<file path="src/rtl/fetch_if.sv">
// fetch_if: PC control, instruction memory and decoder-side signals of the fetch unit.
interface fetch_if #(parameter int DATA_WIDTH = 8);
  logic [DATA_WIDTH-1:0] pc_addr, pc_in, mem_addr, mem_data, ir_opcode, ir_operand, jump_target;
  logic pc_enable, pc_inc, mem_req, mem_ack, ir_valid, ir_ready, jump_req, halt;
  modport master (
    input  pc_addr, mem_ack, mem_data, ir_ready, jump_req, jump_target, halt,
    output pc_enable, pc_inc, pc_in, mem_req, mem_addr, ir_valid, ir_opcode, ir_operand
  );
  modport slave (
    output pc_addr, mem_ack, mem_data, ir_ready, jump_req, jump_target, halt,
    input  pc_enable, pc_inc, pc_in, mem_req, mem_addr, ir_valid, ir_opcode, ir_operand
  );
endinterface

</file>
<file path="src/rtl/fetch_unit.sv">
// fetch_unit: fetches one- or two-byte instructions at the PC, drives PC advance/jump
// loads, and presents the assembled instruction to the decoder over valid/ready.
module fetch_unit #(parameter int DATA_WIDTH = 8) (
  input logic clk,
  input logic reset,
  fetch_if.master f
);
  typedef enum logic [1:0] {S_OP, S_ARG, S_OUT} state_t;
  state_t state;
  logic jump_pend, req_pend, ack, jmp_now, redirect;
  logic [DATA_WIDTH-1:0] jump_tgt;
  // req_pend keeps an issued opcode request alive if halt rises before the ack
  assign f.mem_addr = f.pc_addr;
  assign f.mem_req = !reset && (state == S_ARG || (state == S_OP && (!f.halt || req_pend)));
  assign ack = f.mem_req && f.mem_ack;
  assign jmp_now = !reset && f.jump_req && !f.mem_req;
  assign redirect = ack && (jump_pend || f.jump_req);
  assign f.pc_enable = ack || jmp_now;
  assign f.pc_inc = ack && !redirect;
  assign f.pc_in = f.jump_req ? f.jump_target : jump_tgt;
  always_ff @(posedge clk) begin
    if (reset) begin
      state <= S_OP;
      f.ir_valid <= 1'b0;
      f.ir_opcode <= '0;
      f.ir_operand <= '0;
      jump_pend <= 1'b0;
      jump_tgt <= '0;
      req_pend <= 1'b0;
    end else begin
      req_pend <= f.mem_req && !f.mem_ack;
      if (jmp_now) begin
        state <= S_OP;
        f.ir_valid <= 1'b0;
      end else if (redirect) begin
        state <= S_OP;
        jump_pend <= 1'b0;
      end else if (f.mem_req && f.jump_req) begin
        jump_pend <= 1'b1;
        jump_tgt <= f.jump_target;
      end else if (ack && state == S_OP) begin
        f.ir_opcode <= f.mem_data;
        state <= f.mem_data[DATA_WIDTH-1] ? S_ARG : S_OUT;
        f.ir_valid <= !f.mem_data[DATA_WIDTH-1];
        if (!f.mem_data[DATA_WIDTH-1]) f.ir_operand <= '0;
      end else if (ack) begin
        f.ir_operand <= f.mem_data;
        f.ir_valid <= 1'b1;
        state <= S_OUT;
      end else if (state == S_OUT && f.ir_valid && f.ir_ready) begin
        f.ir_valid <= 1'b0;
        state <= S_OP;
      end
    end
  end
endmodule

</file>
<file path="src/flat_wrapper.sv">
// flat-port wrapper written by rule: the top's interface ports become plain ports
module fetch_unit_flat 
#(parameter int DATA_WIDTH = 8)
  (clk, reset, f_pc_addr, f_mem_ack, f_mem_data, f_ir_ready, f_jump_req, f_jump_target, f_halt, f_pc_enable, f_pc_inc, f_pc_in, f_mem_req, f_mem_addr, f_ir_valid, f_ir_opcode, f_ir_operand);
  fetch_if #(.DATA_WIDTH(DATA_WIDTH)) f_i ();
  input logic clk;
  input logic reset;
  input wire logic [$bits(f_i.pc_addr)-1:0] f_pc_addr;
  input wire logic [$bits(f_i.mem_ack)-1:0] f_mem_ack;
  input wire logic [$bits(f_i.mem_data)-1:0] f_mem_data;
  input wire logic [$bits(f_i.ir_ready)-1:0] f_ir_ready;
  input wire logic [$bits(f_i.jump_req)-1:0] f_jump_req;
  input wire logic [$bits(f_i.jump_target)-1:0] f_jump_target;
  input wire logic [$bits(f_i.halt)-1:0] f_halt;
  output wire logic [$bits(f_i.pc_enable)-1:0] f_pc_enable;
  output wire logic [$bits(f_i.pc_inc)-1:0] f_pc_inc;
  output wire logic [$bits(f_i.pc_in)-1:0] f_pc_in;
  output wire logic [$bits(f_i.mem_req)-1:0] f_mem_req;
  output wire logic [$bits(f_i.mem_addr)-1:0] f_mem_addr;
  output wire logic [$bits(f_i.ir_valid)-1:0] f_ir_valid;
  output wire logic [$bits(f_i.ir_opcode)-1:0] f_ir_opcode;
  output wire logic [$bits(f_i.ir_operand)-1:0] f_ir_operand;
  assign f_i.pc_addr = f_pc_addr;
  assign f_i.mem_ack = f_mem_ack;
  assign f_i.mem_data = f_mem_data;
  assign f_i.ir_ready = f_ir_ready;
  assign f_i.jump_req = f_jump_req;
  assign f_i.jump_target = f_jump_target;
  assign f_i.halt = f_halt;
  assign f_pc_enable = f_i.pc_enable;
  assign f_pc_inc = f_i.pc_inc;
  assign f_pc_in = f_i.pc_in;
  assign f_mem_req = f_i.mem_req;
  assign f_mem_addr = f_i.mem_addr;
  assign f_ir_valid = f_i.ir_valid;
  assign f_ir_opcode = f_i.ir_opcode;
  assign f_ir_operand = f_i.ir_operand;
  fetch_unit #(.DATA_WIDTH(DATA_WIDTH)) u_core (.clk(clk), .reset(reset), .f(f_i));
endmodule
</file>
<file path="config.mk">
export PLATFORM = asap7
export DESIGN_NAME = fetch_unit_flat
export DESIGN_NICKNAME = d
export VERILOG_FILES = /design/src/rtl/fetch_if.sv /design/src/rtl/fetch_unit.sv /design/src/flat_wrapper.sv
export SDC_FILE = /design/constraint.sdc
export NUM_CORES = 1
export LEC_CHECK = 0
export ABC_AREA = 1
export BUFFER_PORTS_ARGS = -buffer_cell BUFx4_ASAP7_75t_R
export CAP_MARGIN = 20
export CORE_MARGIN = 1.2
export CORE_UTILIZATION = 40
export CORNER = WC
export CTS_CLUSTER_DIAMETER = 8
export DETAILED_ROUTE_END_ITERATION = 10
export PLACE_DENSITY = 0.64
export SLEW_MARGIN = 10
export SYNTH_ARGS = -nofsm -noshare
export SYNTH_HDL_FRONTEND = slang
export SYNTH_SLANG_ARGS = --single-unit
export TNS_END_PERCENT = 20
</file>
<file path="constraint.sdc">
# times in ps, capacitances in fF
create_clock -name clk -period 415 [get_ports clk]
set_input_delay 62.25 -clock clk [delete_from_list [all_inputs] [get_ports clk]]
set_output_delay 62.25 -clock clk [all_outputs]
set_load 0.5 [all_outputs]
</file>
==> flow_metrics.tcl, run 1 <==
set metrics [dict create \
    wl_per_cell_um 1.545 \
    ant_nets 0 \
    ioPinCount 66 \
    grt_max_degree 24 \
    yosysUniqueCellTypes 24 \
    reg2reg_depth 10 \
    drt_iter0_markers 29 \
    cts.sinks 29 \
    rrSetupSlack_ps 0.1 \
    maxCapViolCount 0 \
    holdPathStages 3 \
    clock_skew_ps 5.519 \
    fp-row-count 28 \
    n_fill_cell 345 \
    diodes 0 \
    power_density_nw_per_um2 4444 \
    ys_warn_count 1 \
    rsz0062_at_grt "yes" \
    netlist_area_um2 25.36 \
    grt_pass1_wl_um 779 \
    synthToLayoutAreaGrowth_pct 27.14 \
    place_hpwl_um 344.7 \
    drt_wl_total_um 468 \
    finalHoldViolCount 0 \
    whs_ps 27.55 \
    grt_pass1_vias 1656 \
    reg2reg_to "u_core.jump_tgt[5]" \
    crit_type "reg -> out" \
    violations "negative setup slack" \
    syn_inst 191 \
    clock_latency_ps 74 \
    ys_seq_elements 29 \
    relSlewSlack 0.2893 \
    status "finished with violations" \
    cts_buffers 5 \
    vias 1756 \
    setup_viol 1 \
    die_area_um2 107.4 \
    period_share 1.021 \
    cp_max_fo 3 \
    dieWidth_um 10.36 \
    drive_gt1_frac 0.3968 \
    core-area_um2 59.60 \
    setup_ws_ps -8.773 \
    viasPerCell 5.795 \
    cp_data_required_time_ps 353 \
    yosysSeqAreaShare 0.3335 \
    nNetsFinal 276 \
    root_buffer "BUFx2" \
    critPathCaptureType "primary output" \
    slew_viol_final 0 \
    gp_congestion 0.4996 \
    initial_core_util 0.4254 \
    period_needed_ps 423.8 \
    cts_buffer_depth 2 \
    cts.clk_slew.worst_paths_ps 44 \
    peakVddDrop_v 0.001312 \
    syn_nets 221 \
    final_util 0.5409 \
    reg2reg_from "u_core.state[1]" \
    h-tree-depth 2 \
    die_y_um 10.36 \
    setup.worst_path.start "u_core.state[1]" \
    grt_overflow 0 \
    track_usage 0.05553 \
    first_pass_iters 3 \
    power.total_uw 143.3 \
    cts_tree "built" \
    final_cell_mix "BUFx4, DFFHQNx1, AOI21x1, INVx1, OAI21x1" \
    tightest_slew_ps 227.4 \
    fmax_ghz 2.360 \
    syn_avg_cell_area_um2 0.1327 \
    layout_commonest_cell "BUFx4" \
    port_buffers 49 \
    leakagePower_uw 0.4368 \
    hp-start "f_jump_target[0]" \
    drc 0 \
    startpoint_type "flop" \
    endpoint "f_pc_enable" \
    hold_class "in -> reg" \
    critPathArrivalTime_ps 362 \
]
==> layer usage <==
layer | vias to the layer above | global-route usage | share of wire | routed length [µm]
M7 | - | 0 | 0 | 0
M6 | 0 | 0.0005935 | 0 | 0
M5 | 4 | 0.02489 | 0.053 | 25
M4 | 38 | 0.02957 | 0.092 | 43
M3 | 86 | 0.09039 | 0.43 | 203
M2 | 904 | 0.1294 | 0.42 | 195
M1 | 724 | - | - | -
==> worst min path at each step <==
stage                                    end  slack, ps
after floorplan              u_core.req_pend         57
after global placement    u_core.jump_tgt[0]         83
after detailed placement  u_core.jump_tgt[0]         82
after CTS                    u_core.req_pend          4
after global routing      u_core.jump_tgt[1]         22
final                     u_core.jump_tgt[0]         28
==> power by group <==
part / internal [µW] / switching, µW
registers: 67.0 / 1.01
clock network: 24.3 / 22.8
logic: 13.4 / 14.3
total: 105 / 38.1
==> Yosys cell counts <==
master    number  area [µm²]
AO21x1        12       1.050
INVx2          6      0.3499
NOR3x2         1      0.2916
AND2x4         1      0.1458
NAND2x2        1      0.1458
NOR2x2         3      0.4374
BUFx6f         1      0.1458
BUFx12f        4       1.050
OA21x2         6      0.6124
DFFHQNx1      29       8.456
INVx1         23       1.006
NAND2x1        6      0.5249
OR4x1          2      0.2041
BUFx3          2      0.1750
NOR2x1        11      0.9623
AND2x2         1     0.08748
NOR3x1         1      0.1604
OAI21x1       21       2.449
OA211x2        1      0.1166
AND3x1         1     0.08748
BUFx2         13      0.9477
AOI21x1       28       3.266
INVx6          1      0.1166
NAND3x1       16       2.566
==> state kept, by name, summed over array words and instances (netlist names) <==
signal	count
u_core.jump_pend	1
u_core.jump_tgt	8
u_core.f.ir_opcode	8
u_core.req_pend	1
u_core.f.ir_valid	1
u_core.state	2
u_core.f.ir_operand	8
==> critical path, cell delays in order, from the launching register on <==
cell and delay, ps:
DFFHQNx1 92, INVx2 26, NOR2x2 19, OAI21x1 25, BUFx6f 42, NOR2x2 14
AO21x1 40, BUFx4f 28
==> metrics by stage <==
| step | instance area, µm² | instances | setup TNS [ps] | setup slack [ps] |
|---|---|---|---|---|
| floorplan | 25.35 | 191 | 0 | 44.58 |
| global placement | 30.40 | 284 | 0 | 34.01 |
| detailed placement | 30.40 | 284 | 0 | 30.77 |
| CTS | 31.74 | 299 | -22.44 | -6.393 |
| global route | 32.24 | 303 | -117.9 | -27.29 |
| finish | 32.24 | 303 | -8.773 | -8.773 |
==> layout make-up <==
type / count / area (µm²) / area share
multi-input cells: 113 / 13.25 / 0.4111
flip-flops and latches: 29 / 8.456 / 0.2623
repair buffers: 67 / 6.605 / 0.2049
well taps: 56 / 1.633 / 0.05066
inverters: 30 / 1.487 / 0.04613
clock buffers: 8 / 0.8019 / 0.02488
==> repair_timing <==
action | CTS | global route
setup buffers | 7 | 2
endpoints found under the setup margin | 2 | 13
pin swaps | 1 | 1
gates cloned | 0 | 1
hold endpoints to repair | 0 | 1
resized for setup | 2 | 6
hold buffers | 0 | 1
==> cells by family (layout without fill, tap and decap cells) <==
logic type | after synthesis | after routing | share of synthesized area
AOI/OAI and AO/OA | 68 | 68 | 0.2956
buffers and inverters | 50 | 105 | 0.1495
DFF | 29 | 29 | 0.3335
and+or+nand+nor | 44 | 45 | 0.2214
Power figures use the tool's default switching activity.
==> run 2, diff against run 1 <==
- PLACE_DENSITY: 0.64 -> 0.66
==> flow_metrics.tcl, run 2 (same netlist as run 1, synthesis figures left out) <==
set metrics [dict create \
    status "finished with violations" \
    violations "negative setup slack" \
    first_pass_iters 3 \
    viasPerCell 5.779 \
    final_cell_mix "BUFx4, DFFHQNx1, AOI21x1, INVx1, OAI21x1" \
    peakVddDrop_v 0.001035 \
    cts_buffers 5 \
    die_area_um2 107.4 \
    power_density_nw_per_um2 4559 \
    ioPinCount 66 \
    initial_core_util 0.4254 \
    dieWidth_um 10.36 \
    track_usage 0.05457 \
    endpoint "f_pc_enable" \
    placed_area_um2 30.34 \
    grt_overflow 0 \
    cp.depth 7 \
    power_frac_clock 0.343 \
    cts_tree "built" \
    grt_max_degree 24 \
    reg2reg_from "u_core.state[1]" \
    cp_slowest_cell "DFFHQNx1" \
    vias 1722 \
    layout_commonest_cell "BUFx4" \
    setup.worst_path.start "u_core.state[1]" \
    sw_frac_of_total 0.2570 \
    hold_class "in -> reg" \
    drt_iter0_markers 30 \
    slew_viol_final 0 \
    root_buffer "BUFx2" \
    cp_max_fo 4 \
    clock_latency_ps 73 \
    final_cell_area_um2 31.65 \
    port_buffers 49 \
    path_delay_family "buffers and inverters" \
    wl_per_cell_um 1.517 \
    reg2reg_depth 9 \
    worst-path-buf-inv 3 \
    h-tree-depth 2 \
    period_share 1.031 \
    crit_chain "INVx2 -> NOR2x2 -> OAI21x1 -> BUFx3 -> NOR2x2 -> AO21x1 -> BUFx4f" \
    largest_registers "u_core.f.ir_opcode: 8 flops, u_core.f.ir_operand: 8 flops, u_core.jump_tgt: 8 flops" \
    cts.sinks 29 \
    holdPathStages 2 \
    grt_pass1_wl_um 747 \
    p_sw_uw 37.09 \
    synthToLayoutAreaGrowth_pct 24.84 \
    fmax_ghz 2.338 \
    gp_congestion 0.5154 \
    cp_common_cell "NOR2x2" \
    rsz0062_at_grt "yes" \
    finalHoldViolCount 0 \
    final_util 0.5311 \
    rrSetupSlack_ps 21 \
    nNetsFinal 271 \
    p_comb_frac 0.186 \
    max_stage_delay_ps 93 \
    whs_ps 7.588 \
    diodes 0 \
    ant_nets 0 \
    maxCapViolCount 0 \
    setup_ws_ps -12.68 \
    totalNegativeSetupSlack_ps -12.68 \
    drt_wl_total_um 452 \
    die_y_um 10.36 \
    drc 0 \
    period_needed_ps 427.7 \
    place_hpwl_um 346.4 \
    fp-row-count 28 \
    core-area_um2 59.60 \
    startpoint_type "flop" \
    tightest_slew_ps 225.9 \
    clock_skew_ps 6.701 \
    cp_data_required_time_ps 353 \
    p_int_uw 106.8 \
    reg2reg_to "u_core.jump_tgt[1]" \
    critPathArrivalTime_ps 365 \
    seqPwrFrac 0.472 \
    hp-start "f_mem_ack" \
    leakagePower_uw 0.4252 \
    cts.clk_slew.worst_paths_ps 43 \
    grt_pass1_vias 1640 \
    critPathCaptureType "primary output" \
    relSlewSlack 0.2940 \
    crit_type "reg -> out" \
    setup_viol 1 \
    drive_gt1_frac 0.3802 \
    cts_buffer_depth 2 \
]
==> run 2: cell count changes in the layout (fill, tap and decap cells not counted) <==
cell,before,now
BUFx4f,3,2
INVx1,22,23
BUFx3,1,3
BUFx6f,4,1
NAND2x2,2,1
BUFx4,47,46
INVx2,7,6
BUFx10,1,2
BUFx2,19,17
==> run 2: power by group through the flow <==
| stage | combinational [µW] | sequential, µW | clock [µW] |
|---|---|---|---|
| after floorplan | 18.3 | 70.8 | 0 |
| after global placement | 26.1 | 70.9 | 0 |
| after detailed placement | 26.1 | 70.9 | 0 |
| after CTS | 26.9 | 68.1 | 50.5 |
| after global routing | 28.3 | 68.2 | 53.0 |
| final | 26.8 | 68.1 | 49.4 |
==> run 2: how the worst min path moves through the flow <==
| stage | endpoint | slack (ps) |
|---|---|---|
| final | u_core.req_pend | 8 |
| after global routing | u_core.req_pend | 0.2 |
| after CTS | u_core.req_pend | 5 |
| after detailed placement | u_core.jump_tgt[1] | 81 |
| after global placement | u_core.jump_tgt[1] | 83 |
| after floorplan | u_core.req_pend | 57 |
==> run 2: repair_timing <==
item                                    4_1_cts  5_1_grt
endpoints found under the setup margin        3        3
setup buffers                                 6        0
resized for setup                             3        2
hold buffers                                  0        0
==> run 2: routing by layer <==
metal	up-vias	routed length (µm)	track usage
M4	34	49	0.03549
M7	-	0	0
M6	0	0	0.001187
M1	713	-	-
M3	84	192	0.09124
M5	4	22	0.02375
M2	887	187	0.1190
==> run 2: through the flow <==
| step | worst slack [ps] | power (µW) | std cells |
|---|---|---|---|
| after floorplan | 44.58 | 89.19 | 191 |
| after global placement | 41.84 | 97.00 | 285 |
| after detailed placement | 34.43 | 97.01 | 285 |
| after global routing | -32.48 | 149.5 | 298 |
| after CTS | -12.05 | 145.5 | 298 |
| final | -12.68 | 144.3 | 298 |
==> run 2: final cells by class <==
class	instances	area (µm²)
clock buffers	8	0.8456
fillers	319	27.95
inverters	30	1.473
multi-input cells	112	13.11
flip-flops and latches	29	8.456
well taps	56	1.633
repair buffers	63	6.138
==> run 3, diff against run 2 <==
- CORE_ASPECT_RATIO: default -> 0.7
==> flow_metrics.tcl, run 3 (same netlist as run 1, synthesis figures left out) <==
set metrics [dict create \
    hold_class "in -> reg" \
    cts_buffer_depth 2 \
    use_m2 0.1238 \
    diodes 0 \
    synthToLayoutAreaGrowth_pct 24.44 \
    wl_per_cell_um 1.534 \
    cp_data_required_time_ps 353 \
    crit_type "reg -> out" \
    drive_gt1_frac 0.3802 \
    dieWidth_um 11.92 \
    power_density_nw_per_um2 4585 \
    reg2reg_to "u_core.state[0]" \
    rsz0062_at_grt "yes" \
    status "finished, final reports clean" \
    ant_nets 0 \
    cts.clk_slew.worst_paths_ps 42 \
    grt_max_degree 26 \
    clock_skew_ps 7.447 \
    slew_viol_final 0 \
    hp-start "f_mem_ack" \
    hold_end "u_core.req_pend" \
    core-area_um2 61.24 \
    fp-row-count 24 \
    layout_commonest_cell "BUFx4" \
    place_ws_ps 34.11 \
    relSlewSlack 0.5622 \
    grt_overflow 0 \
    cp_max_fo 4 \
    period_needed_ps 405.6 \
    fmax_ghz 2.466 \
    reg2reg_depth 10 \
    drc 0 \
    die_y_um 9.061 \
    viasPerCell 5.931 \
    startpoint_type "flop" \
    critPathCaptureType "primary output" \
    rrSetupSlack_ps 25 \
    track_usage 0.05504 \
    maxCapViolCount 0 \
    die_area_um2 108.0 \
    cts.sinks 29 \
    grt_use_m4 0.02527 \
    root_buffer "BUFx2" \
    ioPinCount 66 \
    setup_ws_ps 9.431 \
    h-tree-depth 2 \
    placed_cells 275 \
    final_cell_mix "BUFx4, DFFHQNx1, AOI21x1, INVx1, OAI21x1" \
    port_buffers 49 \
    period_share 0.9773 \
    cts_tree "built" \
    leakagePower_uw 0.4287 \
    placed_area_um2 30.08 \
    drt_iter0_markers 60 \
    peakVddDrop_v 0.001300 \
    place_hpwl_um 345.3 \
    busiest_layer "M2" \
    clock_latency_ps 74 \
    cts-hold-fix-buffers 0 \
    cts_buffers 5 \
    reg2reg_from "u_core.state[1]" \
    initial_core_util 0.4141 \
    nNetsFinal 271 \
    grt_pass1_vias 1696 \
    final_cells 290 \
    use_m3 0.09493 \
    n_fill_cell 331 \
    first_pass_iters 4 \
    drt_wl_total_um 445 \
    finalHoldViolCount 0 \
    gp_congestion 0.5339 \
    vias 1720 \
    holdPathStages 2 \
    setup_viol 0 \
    critPathArrivalTime_ps 343 \
    grt_pass1_wl_um 752 \
    final_cell_area_um2 31.55 \
    tightest_slew_ps 140.1 \
    largest_registers "u_core.f.ir_opcode: 8 flops, u_core.f.ir_operand: 8 flops, u_core.jump_tgt: 8 flops" \
]
run 3: changes by cell type in the layout (fill, tap and decap cells not counted):
cell	change
BUFx4	+2
BUFx6f	+1
BUFx5	+1
BUFx4f	-1
BUFx2	-3
run 3: per-stage QoR:
step                hold WS (ps)    util  total power, µW  setup TNS, ps
floorplan                  57.28       -            89.19              0
global placement           81.77  0.4912            97.02              0
detailed placement         82.34  0.4912            96.94              0
CTS                        6.077  0.5121            145.5         -23.81
global route               3.575  0.5152            149.3         -8.795
finish                     8.146  0.5152            144.7              0
run 3: timing repair:
item,4_1_cts,5_1_grt
pin swaps,0,1
gates resized for setup,3,3
gates cloned,0,0
setup buffers,5,2
endpoints found under the setup margin,3,4
run 3: per-layer routing:
metal,share of wire,routed length [µm],up-vias
M3,0.41,181,75
M7,0,0,-
M1,-,-,713
M4,0.081,36,57
M5,0.076,34,0
M6,0,0,0
M2,0.43,193,875
run 3: worst max path at each step:
stage	startpoint	endpoint	slack, ps	depth (start not counted)
after CTS	u_core.state[1]	f_pc_enable	-18	7
final	u_core.state[1]	f_pc_enable	9	7
after global routing	u_core.state[1]	f_pc_enable	-6	7
after floorplan	u_core.state[1]	u_core.jump_tgt[0]	45	9
after global placement	u_core.state[1]	u_core.jump_tgt[2]	40	7
after detailed placement	u_core.state[1]	u_core.jump_tgt[0]	34	8
run 3: critical path, stage by stage (launching register included):
cell and delay, ps:
DFFHQNx1 92, INVx2 26, NOR2x2 20, OAI21x1 16
BUFx6f 33, NOR2x2 15, AO21x1 39, BUFx4f 28
run 3: layout make-up:
class,instances,area (µm²),area share
Clock buffer,8,0.8456,0.02680
Inverter,30,1.473,0.04667
Multi-Input combinational cell,112,13.11,0.4154
Sequential cell,29,8.456,0.2680
Tap cell,48,1.400,0.04436
Timing Repair Buffer,63,6.269,0.1987
run 3: power by group:
part / leakage (µW) / internal (µW) / total (µW) / switching, µW
Clock: 0.0141 / 27.1 / 49.4 / 22.2
Sequential: 0.0742 / 67.0 / 68.1 / 0.994
Combinational: 0.340 / 13.0 / 27.2 / 13.8
Total: 0.429 / 107 / 145 / 37.0
